==> src/rtl/fetch_ctrl.sv <==
// fetch_ctrl: instruction fetch controller. It requests one word at the PC, holds it
// in the instruction register until decode accepts it, then advances or redirects.
// Ports: clk, rst (async active-high); start/halt/redirect/redirect_pc control;
//   imem_req/imem_addr/imem_rdy/imem_rdata memory port; ir_valid/ir/ir_pc/dec_ready
//   decode port; busy status; fetch_cnt accepted-instruction count.
// Optional: define FETCH_PERF_CNT_EN to build the saturating fetch_cnt counter;
//   without it fetch_cnt is constant zero.
module fetch_ctrl #(
    parameter logic [31:0] RESET_PC = 32'h0000_0000,
    parameter logic [31:0] PC_STEP  = 32'd4
) (
    input  logic        clk,
    input  logic        rst,
    input  logic        start,
    input  logic        halt,
    input  logic        redirect,
    input  logic [31:0] redirect_pc,
    output logic        imem_req,
    output logic [31:0] imem_addr,
    input  logic        imem_rdy,
    input  logic [31:0] imem_rdata,
    output logic        ir_valid,
    output logic [31:0] ir,
    output logic [31:0] ir_pc,
    input  logic        dec_ready,
    output logic        busy,
    output logic [15:0] fetch_cnt
);

    typedef enum logic [1:0] {
        S_IDLE = 2'd0,
        S_REQ  = 2'd1,
        S_HOLD = 2'd2
    } state_t;

    state_t      state_q, state_d;
    logic [31:0] pc_q, pc_d;
    logic [31:0] ir_q, ir_d;
    logic [31:0] ir_pc_q, ir_pc_d;

    always_ff @(posedge clk or posedge rst) begin
        if (rst) begin
            state_q <= S_IDLE;
            pc_q    <= RESET_PC;
            ir_q    <= 32'h0;
            ir_pc_q <= 32'h0;
        end else begin
            state_q <= state_d;
            pc_q    <= pc_d;
            ir_q    <= ir_d;
            ir_pc_q <= ir_pc_d;
        end
    end

    always_comb begin
        state_d = state_q;
        pc_d    = pc_q;
        ir_d    = ir_q;
        ir_pc_d = ir_pc_q;
        unique case (state_q)
            S_IDLE: begin
                if (redirect) pc_d = redirect_pc;
                if (start) state_d = S_REQ;
            end
            S_REQ: begin
                // A redirect wins over returning data, so that data is dropped.
                if (redirect) begin
                    pc_d = redirect_pc;
                end else if (imem_rdy) begin
                    ir_d    = imem_rdata;
                    ir_pc_d = pc_q;
                    state_d = S_HOLD;
                end
            end
            S_HOLD: begin
                // Redirect overrides both the sequential PC and halt.
                if (redirect) begin
                    pc_d    = redirect_pc;
                    state_d = S_REQ;
                end else if (dec_ready) begin
                    pc_d    = pc_q + PC_STEP;
                    state_d = halt ? S_IDLE : S_REQ;
                end
            end
            default: state_d = S_IDLE;
        endcase
    end

    // Outputs decode directly from state so reset drops them immediately.
    assign imem_req  = (state_q == S_REQ);
    assign imem_addr = pc_q;
    assign ir_valid  = (state_q == S_HOLD);
    assign ir        = ir_q;
    assign ir_pc     = ir_pc_q;
    assign busy      = (state_q != S_IDLE);

`ifdef FETCH_PERF_CNT_EN
    logic [15:0] cnt_q, cnt_d;
    logic        handoff;

    // A handoff counts even when a redirect arrives in the same cycle.
    assign handoff = (state_q == S_HOLD) && dec_ready;

    always_comb begin
        cnt_d = cnt_q;
        if (handoff && (cnt_q != 16'hFFFF)) cnt_d = cnt_q + 16'd1;
    end

    always_ff @(posedge clk or posedge rst) begin
        if (rst) cnt_q <= 16'h0;
        else     cnt_q <= cnt_d;
    end

    assign fetch_cnt = cnt_q;
`else
    assign fetch_cnt = 16'h0000;
`endif

endmodule
==> config.mk <==
export PLATFORM = ihp-sg13g2
export DESIGN_NAME = fetch_ctrl
export DESIGN_NICKNAME = d
export VERILOG_FILES = /design/src/rtl/fetch_ctrl.sv
export SDC_FILE = /design/constraint.sdc
export NUM_CORES = 1
export LEC_CHECK = 0
export BUFFER_PORTS_ARGS = -buffer_cell sg13g2_buf_2
export CORE_MARGIN = 20
export CORE_UTILIZATION = 35
export DETAILED_ROUTE_END_ITERATION = 12
export PLACE_DENSITY = 0.67
export RECOVER_POWER = 100
export SYNTH_ARGS = -nofsm -noshare
export SYNTH_HDL_FRONTEND = slang
export SYNTH_SLANG_ARGS = --single-unit
==> constraint.sdc <==
create_clock -name clk -period 5.17 [get_ports clk]
set_input_delay 0 -clock clk [delete_from_list [all_inputs] [get_ports clk]]
set_output_delay 0 -clock clk [all_outputs]
set_load 0.02 [all_outputs]
==> metrics, run 1 <==
Layout area overhead 38.46%; ANT nets after route 0; Well Taps 0; CTS Buf Count 17; Non-Filler Instances 710; largest area contributor in the netlist dfrbpq_1; RSZ-0062 raised after global routing false; Post-Route Utilization 0.5010; first-pass GRT wire length 33,310 um; IR drop worst, VDD 2.287 mV; Worst Tran Pin Value 0.4743 ns; setup_tns 0 ns; failing checks fanout limit; Max-Cap Viols 0; pins over their fanout limit 1; fin crit period 1.748 ns; largest net degree at the start of global routing 17; critical path arrival 1.90 ns; share of cells above drive strength 1 0.1239; post-synth top area share 0.5660; mean post-synth cell area 19.63 sq um; crit-path cells buf_1 -> a21oi_1 -> a21oi_1 -> buf_1 -> buf_1 -> buf_1 -> buf_1 -> o21ai_1 -> a22oi_1; count leader, synth dfrbpq_1; register area share after synthesis 0.5660; Final GP Congestion 0.6147; DP HPWL 16,850 um; worst-skew pair later-pin latency 0.29 ns; # IOs 186; Sequential cell area 4801 sq um; crit path kind register to register; postcts setup bufs 0; antenna violations before repair 0; ANT cells 0; DRT iter0 DRCs 174; Starting Density 0.3618; die span in y 195.7 um; Slew HR 0.8108; Final #Nets 769; Yosys reg bits 98; final clock skew 0.002158 ns; most frequent cells after synthesis dfrbpq_1 (98), mux2_1 (66), buf_1 (35); DRC Markers 0; crit share post-route 0.3380; Fmax 572.2 MHz; Netlist cell types 30; grt ovf 0; WL per Instance 31.15 um; Critical-path top delay cell a21oi_1; hold path startpoint redirect; crit path max fanout 8; Tightest Hold Check Type input pin to register; Worst-path clk slew 0.03 ns; num rows 40; Top FF cell, synth dfrbpq_1; Vias 4,161; Fill cells 1,320; htree depth 4; Netlist Area Pre-Place 8482 sq um; Final Max Tran Viols 0; total core area 23,440 sq um; top cells by area, synth dfrbpq_1 (57%), mux2_1 (14%), o21ai_1 (3.4%); Worst Path Buf+Inv 5; status finished with violations; CTS tree built; final setup margin 3.422 ns; Detailed Route WL 22,120 um; critical path startpoint category register; Port Buf Inserts 169; DP Cell Count 612; DIE WIDTH 195.7 um; Sink Count 98; synth warn 1; drt pass-1 iters 4; GR Util All Layers 0.07762; PD cells 258.9 nW/um^2; Setup WS pre-CTS 3.497 ns; CP endpoint kind register; Critical Path RT 5.33 ns; Synth Instances 432; Hold Vio Cnt, Final 0; die area 38,290 sq um; Via density 5.861; most frequent CP cell buf_1; final setup violation count 0; vias in the first global route 4,332; clock root buffer buf_8; Largest stage delay, worst path 0.24 ns; CP delay by family, top buffers and inverters; area taken by multi-input logic gates 3150 sq um; r2r startpoint state_q[1]; crit path from state_q[1]; P_leak 821.5 nW; Max Root-Sink Buffers 2
## timing repair
| item | CTS | global route |
|---|---|---|
| hold endpoints to repair | 66 | 0 |
| resized for setup | 0 | 0 |
| hold buffers | 67 | 0 |
## power breakdown
part,switching [W],internal (W)
registers,0.000145,0.00144
clock network,0.000232,0.000471
logic,0.000433,0.000323
total,0.000809,0.00223
## worst reg2reg max path, stage by stage (launching register included)
cell and delay [ns]:
dfrbpq_1 0.18, buf_1 0.14, a21oi_1 0.11, a21oi_1 0.24, buf_1 0.20, buf_1 0.17
buf_1 0.18, buf_1 0.19, o21ai_1 0.08, a22oi_1 0.12
## registers in the layout (all words and copies together), names as in the netlist
register	flops
state_q	2
ir_pc	32
ir	32
imem_addr	32
## routing by layer
metal   track usage  share of wire  wire, um
Metal3       0.1270           0.46     10250
Metal2       0.1902           0.51     11320
Metal4            0          0.025       548
Metal5            0              0         0
## path summary, 6_finish.rpt
check                           slack, ns       endpoint  cells past startpoint
worst min-delay path                 0.06   imem_addr[3]                      4
worst min register to register       0.31         ir[30]                      1
worst max-delay path                 3.42  imem_addr[14]                      9
max in group asynchronous            3.90      ir_pc[12]                      7
min in group asynchronous            0.07         ir[10]                      2
worst max register to register       3.42  imem_addr[14]                      9
## logic make-up (layout without fill, tap and decap cells)
kind of cell / after synthesis / in the layout / share of synthesized area
buffers and inverters: 63 / 326 / 0.06011
flip-flops: 98 / 98 / 0.5660
AO/OA/AOI/OAI: 75 / 75 / 0.08764
other: 1 / 16 / 0.0008557
multiplexers: 66 / 66 / 0.1412
AND/OR/NAND/NOR: 129 / 129 / 0.1442
## area by class of cell
type                    count  area share
repair buffers            282      0.2368
clock buffers              17     0.06380
clock inverters            14    0.006488
tie cells                  16    0.009887
inverters                  13    0.006025
flip-flops and latches     98      0.4088
multi-input cells         270      0.2682
## cell usage in the layout, fill, tap and decap left out
master,netlist,routed
nand4_1,13,13
or4_1,2,2
or3_1,2,2
nand2_1,20,20
tielo,1,16
buf_16,0,16
inv_1,13,27
nor2b_1,4,4
mux2_1,66,66
nor4_2,2,1
buf_2,11,70
a221oi_1,3,3
o21ai_1,32,32
nor2_1,18,19
and4_1,4,4
nand3_1,13,13
buf_1,35,145
and2_1,3,3
a22oi_1,14,14
and3_1,3,3
nand2b_1,10,10
or2_1,6,6
dlygate4sd3_1,0,67
dfrbpq_1,98,98
nand3b_1,1,1
a21oi_1,20,20
nor4_1,9,10
a21o_1,6,6
buf_8,3,1
nor3_1,18,18
## metrics by stage
stage | area [sq um] | total power, W | hold WS [ns]
detailed placement | 10020 | 0.002379 | 0.1784
finish | 11740 | 0.003041 | 0.06241
CTS | 11940 | 0.003129 | 0.04288
global route | 11740 | 0.003176 | 0.06222
floorplan | 8591 | 0.002028 | 0.1022
global placement | 10020 | 0.002367 | 0.1773
Note: power is estimated with default switching activity, not from simulation.
==> inputs of run 2 (changes only) <==
==> constraint.sdc (replaced) <==
create_clock -name clk -period 1.81 [get_ports clk]
set_input_delay 0 -clock clk [delete_from_list [all_inputs] [get_ports clk]]
set_output_delay 0 -clock clk [all_outputs]
set_load 0.02 [all_outputs]
==> metrics, run 2 (synthesis results as in run 1) <==
PD cells 740.1 nW/um^2 (was 258.9 nW/um^2); Worst Tran Pin Value 0.4237 ns (was 0.4743 ns); setup_tns 0 ns (unchanged); clock root buffer buf_8 (unchanged); failing checks fanout limit (unchanged); CTS tree built (unchanged); antenna violations before repair 0 (unchanged); DP HPWL 17,280 um (was 16,850 um); Tightest Hold Check Type input pin to register (unchanged); Fill cells 1,323 (was 1,320); CP endpoint kind register (unchanged); Starting Density 0.3618 (unchanged); Critical-path top delay cell dlygate4sd3_1 (was a21oi_1); most frequent cells in the layout buf_1 (152), dfrbpq_1 (98), buf_2 (69) (was buf_1 (145), dfrbpq_1 (98), buf_2 (70)); Port Buf Inserts 169 (unchanged); status finished with violations (unchanged); worst-skew pair later-pin latency 0.30 ns (was 0.29 ns); P_leak 816.0 nW (was 821.5 nW); Fmax 648.5 MHz (was 572.2 MHz); Detailed Route WL 23,120 um (was 22,120 um); fin crit period 1.542 ns (was 1.748 ns); RSZ-0062 raised after global routing false (unchanged); final setup violation count 0 (unchanged); Hold Vio Cnt, Final 0 (unchanged); die span in y 195.7 um (unchanged); vias in the first global route 4,534 (was 4,332); Final GP Congestion 0.6145 (was 0.6147); htree depth 4 (unchanged); area taken by multi-input logic gates 3143 sq um (was 3150 sq um); total core area 23,440 sq um (unchanged); Largest stage delay, worst path 0.41 ns (was 0.24 ns); Via density 6.011 (was 5.861); final clock skew 0.01288 ns (was 0.002158 ns); CTS Buf Count 17 (unchanged); Layout area overhead 39.14% (was 38.46%); crit path kind register to register (unchanged); DRC Markers 0 (unchanged); largest net degree at the start of global routing 17 (unchanged); final hold slack 0.03368 ns (was 0.06241 ns); crit share post-route 0.8520 (was 0.3380); pins over their fanout limit 1 (unchanged); Worst-path clk slew 0.03 ns (about the same); Well Taps 0 (unchanged); first-pass GRT wire length 34,630 um (was 33,310 um); Critical Path RT 1.99 ns (was 5.33 ns); Setup WS pre-CTS 0.4296 ns (was 3.497 ns); DRT iter0 DRCs 177 (was 174); GR Util All Layers 0.08101 (was 0.07762); num rows 40 (unchanged); die area 38,290 sq um (unchanged); # IOs 186 (unchanged); Max Root-Sink Buffers 2 (unchanged); critical path startpoint category register (unchanged); ANT cells 0 (unchanged); commonest non-fill, non-tap cell in the layout buf_1 (unchanged); Tot Pwr 0.008735 W (was 0.003041 W); Sequential cell area 4801 sq um (unchanged); Sink Count 98 (unchanged); Max-Cap Viols 0 (unchanged); final setup margin 0.2680 ns (was 3.422 ns); critical path arrival 1.72 ns (was 1.90 ns); crit-path cells buf_1 -> nor2b_1 -> buf_1 -> buf_1 -> a221oi_1 -> dlygate4sd3_1 (was buf_1 -> a21oi_1 -> a21oi_1 -> buf_1 -> buf_1 -> buf_1 -> buf_1 -> o21ai_1 -> a22oi_1); WL per Instance 32.25 um (was 31.15 um); share of cells above drive strength 1 0.1227 (was 0.1239); ANT nets after route 0 (unchanged); postcts setup bufs 0 (unchanged); Vias 4,310 (was 4,161); Slew HR 0.8310 (was 0.8108); drt pass-1 iters 4 (unchanged); Final #Nets 776 (was 769); most frequent CP cell buf_1 (unchanged); Post-Route Utilization 0.5035 (was 0.5010); DIE WIDTH 195.7 um (unchanged); grt ovf 0 (unchanged); Final Max Tran Viols 0 (unchanged); IR drop worst, VDD 9.900 mV (was 2.287 mV); crit path max fanout 8 (unchanged); Gates resized, CTS repair 0 (unchanged)
run 2: path summary, 6_finish.rpt:
kind	cells past startpoint	startpoint	to	slack [ns]
min in group asynchronous	3	rst	ir[22]	0.36
worst max register to register	6	state_q[1]	state_q[0]	0.27
max in group asynchronous	6	rst	ir_pc[17]	0.72
worst max-delay path	6	state_q[1]	state_q[0]	0.27
worst min register to register	1	ir_pc[8]	ir_pc[8]	0.31
worst min-delay path	4	redirect_pc[28]	imem_addr[28]	0.03
run 2: repair_timing:
action / 4_1_cts / 5_1_grt
hold buffers: 67 / 0
endpoints found under the hold margin: 67 / 0
endpoints found under the setup margin: 0 / 0
run 2: worst max-delay path: cells and delay by family (launching register included):
| family | cells | cell delay (ns) |
|---|---|---|
| buf+inv | 4 | 0.93 |
| simple gates | 1 | 0.19 |
| flops | 1 | 0.18 |
| compound gates | 1 | 0.11 |
run 2: area by class of cell:
| cell class | instances | area share |
|---|---|---|
| Clock buffer | 17 | 0.06349 |
| Clock inverter | 14 | 0.006457 |
| Inverter | 13 | 0.005995 |
| Multi-Input combinational cell | 270 | 0.2663 |
| Sequential cell | 98 | 0.4068 |
| Tie cell | 16 | 0.009839 |
| Timing Repair Buffer | 289 | 0.2412 |
run 2: per-layer routing:
layer	track usage	vias to the layer above	wire length, um
Metal5	0	-	0
Metal4	0.0005780	0	511
Metal3	0.1326	85	10790
Metal2	0.1978	2074	11830
Metal1	-	2151	-
run 2: where the power goes:
group	internal, W	switching (W)
registers	0.00410	0.000423
clock network	0.00135	0.000680
logic	0.000931	0.00125
run 2: metrics by stage:
stage,cells,instance area (sq um)
after floorplan,447,8593
after global placement,619,10110
after detailed placement,619,10110
after CTS,717,12030
after global routing,717,11800
final,717,11800
==> inputs of run 3 (changes only) <==
--- a/config.mk
+++ b/config.mk
@@ -9,7 +9,7 @@
 export CORE_MARGIN = 20
 export CORE_UTILIZATION = 35
 export DETAILED_ROUTE_END_ITERATION = 12
-export PLACE_DENSITY = 0.67
+export PLACE_DENSITY = 0.69
 export RECOVER_POWER = 100
 export SYNTH_ARGS = -nofsm -noshare
 export SYNTH_HDL_FRONTEND = slang
==> constraint.sdc (replaced) <==
create_clock -name clk -period 1.4 [get_ports clk]
set_input_delay 0 -clock clk [delete_from_list [all_inputs] [get_ports clk]]
set_output_delay 0 -clock clk [all_outputs]
set_load 0.02 [all_outputs]
==> metrics, run 3 (synthesis results as in run 1) <==
vias in the first global route 4,530 (was 4,534); Fmax 748.9 MHz (was 648.5 MHz); ANT cells 0 (unchanged); crit path max fanout 7 (was 8); most frequent cells in the layout buf_1 (157), dfrbpq_1 (97), buf_2 (82) (was buf_1 (152), dfrbpq_1 (98), buf_2 (69)); ANT nets after route 0 (unchanged); Hold Vio Cnt, Final 0 (unchanged); status finished with violations (unchanged); largest net degree at the start of global routing 17 (unchanged); Worst-path clk slew 0.03 ns (about the same); pins over their fanout limit 1 (unchanged); Tightest Hold Check Type input pin to register (unchanged); Final GP Congestion 0.6282 (was 0.6145); IR drop worst, VDD 10.51 mV (was 9.900 mV); CTS Buf Count 17 (unchanged); failing checks fanout limit (unchanged); crit share post-route 0.9538 (was 0.8520); Worst Tran Pin Value 0.2825 ns (was 0.4237 ns); Final #Nets 797 (was 776); RSZ-0062 raised after global routing true (was false); worst-skew pair later-pin latency 0.29 ns (was 0.30 ns); Sink Count 98 (unchanged); Design Area, Final 12,050 sq um (was 11,800 sq um); Max Root-Sink Buffers 2 (unchanged); P_leak 804.8 nW (was 816.0 nW); num rows 40 (unchanged); die area 38,290 sq um (unchanged); DIE WIDTH 195.7 um (unchanged); clock root buffer buf_8 (unchanged); DRT iter0 DRCs 176 (was 177); # IOs 186 (unchanged); Tot Pwr 0.01139 W (was 0.008735 W); drt pass-1 iters 4 (unchanged); final setup violation count 0 (unchanged); DP HPWL 17,440 um (was 17,280 um); Well Taps 0 (unchanged); commonest non-fill, non-tap cell in the layout buf_1 (unchanged); Max-Cap Viols 0 (unchanged); WL per Instance 31.60 um (was 32.25 um); htree depth 4 (unchanged); total core area 23,440 sq um (unchanged); setup_tns 0 ns (unchanged); DRC Markers 0 (unchanged); Slew HR 0.8873 (was 0.8310); Layout area overhead 42.07% (was 39.14%); critical path startpoint category register (unchanged); Starting Density 0.3618 (unchanged); grt ovf 0 (unchanged); final clock skew 0.005393 ns (was 0.01288 ns); fin crit period 1.335 ns (was 1.542 ns); Via density 5.847 (was 6.011); GR Util All Layers 0.08075 (was 0.08101); first-pass GRT wire length 34,650 um (was 34,630 um); Post-Route Utilization 0.5141 (was 0.5035); CP endpoint kind register (unchanged); die span in y 195.7 um (unchanged); antenna violations before repair 0 (unchanged); Detailed Route WL 23,320 um (was 23,120 um); Critical Path RT 1.55 ns (was 1.99 ns); Cell Area, Placed 10,330 sq um (was 10,110 sq um); CTS tree built (unchanged); Vias 4,315 (was 4,310); critical path arrival 1.48 ns (was 1.72 ns); Final Max Tran Viols 0 (unchanged); PD cells 944.9 nW/um^2 (was 740.1 nW/um^2); crit path kind register to register (unchanged); Port Buf Inserts 169 (unchanged); share of cells above drive strength 1 0.1477 (was 0.1227)
run 3: final timing paths:
kind | from | to | slack, ns | cells after the start
hold / removal | redirect_pc[28] | imem_addr[28] | 0.02 | 4
min in group asynchronous | rst | imem_addr[1] | 0.19 | 3
setup reg to reg | imem_addr[4] | imem_addr[30] | 0.06 | 6
hold reg to reg | ir_pc[8] | ir_pc[8] | 0.31 | 1
max in group asynchronous | rst | imem_addr[22] | 0.77 | 4
setup / recovery | imem_addr[4] | imem_addr[30] | 0.06 | 6
run 3: worst max-delay path: stages, from the launching register on:
cell      delay (ns)
dfrbpq_1        0.25
nand4_1         0.17
buf_1           0.15
nor3_1          0.25
and2_1          0.17
a21oi_1         0.07
nor4_1          0.13
run 3: through the flow:
step / cells / setup slack (ns) / hold WS [ns]
after floorplan: 447 / 0.1558 / 0.1022
after global placement: 634 / 0.1183 / 0.1745
after global routing: 738 / -0.04859 / 0.02007
after detailed placement: 634 / 0.07325 / 0.1792
after CTS: 731 / 0.05979 / 0.006013
final: 738 / 0.06470 / 0.02188
run 3: what timing repair did:
item,4_1_cts,5_1_grt
setup endpoints to repair,0,9
gates resized for setup,0,2
endpoints found under the hold margin,65,0
hold buffers,66,0
setup buffers,0,7
run 3: cell type report:
class | instances | area, sq um
Multi-Input combinational cell | 270 | 3166
Sequential cell | 98 | 4803
Timing Repair Buffer | 310 | 3070
Clock buffer | 17 | 749.3
Inverter | 13 | 70.76
Clock inverter | 14 | 76.20
Fill cell | 1321 | 11390
Tie cell | 16 | 116.1
run 3: power breakdown:
group          internal, W  switching [W]
registers          0.00531       0.000513
logic              0.00126        0.00169
clock network      0.00174       0.000870
total              0.00831        0.00308
run 3: routing by layer:
layer / wire length [um] / GRT usage
Metal2: 11470 / 0.1882
Metal3: 11270 / 0.1389
Metal4: 545 / 0.0008092
Metal5: 26 / 0
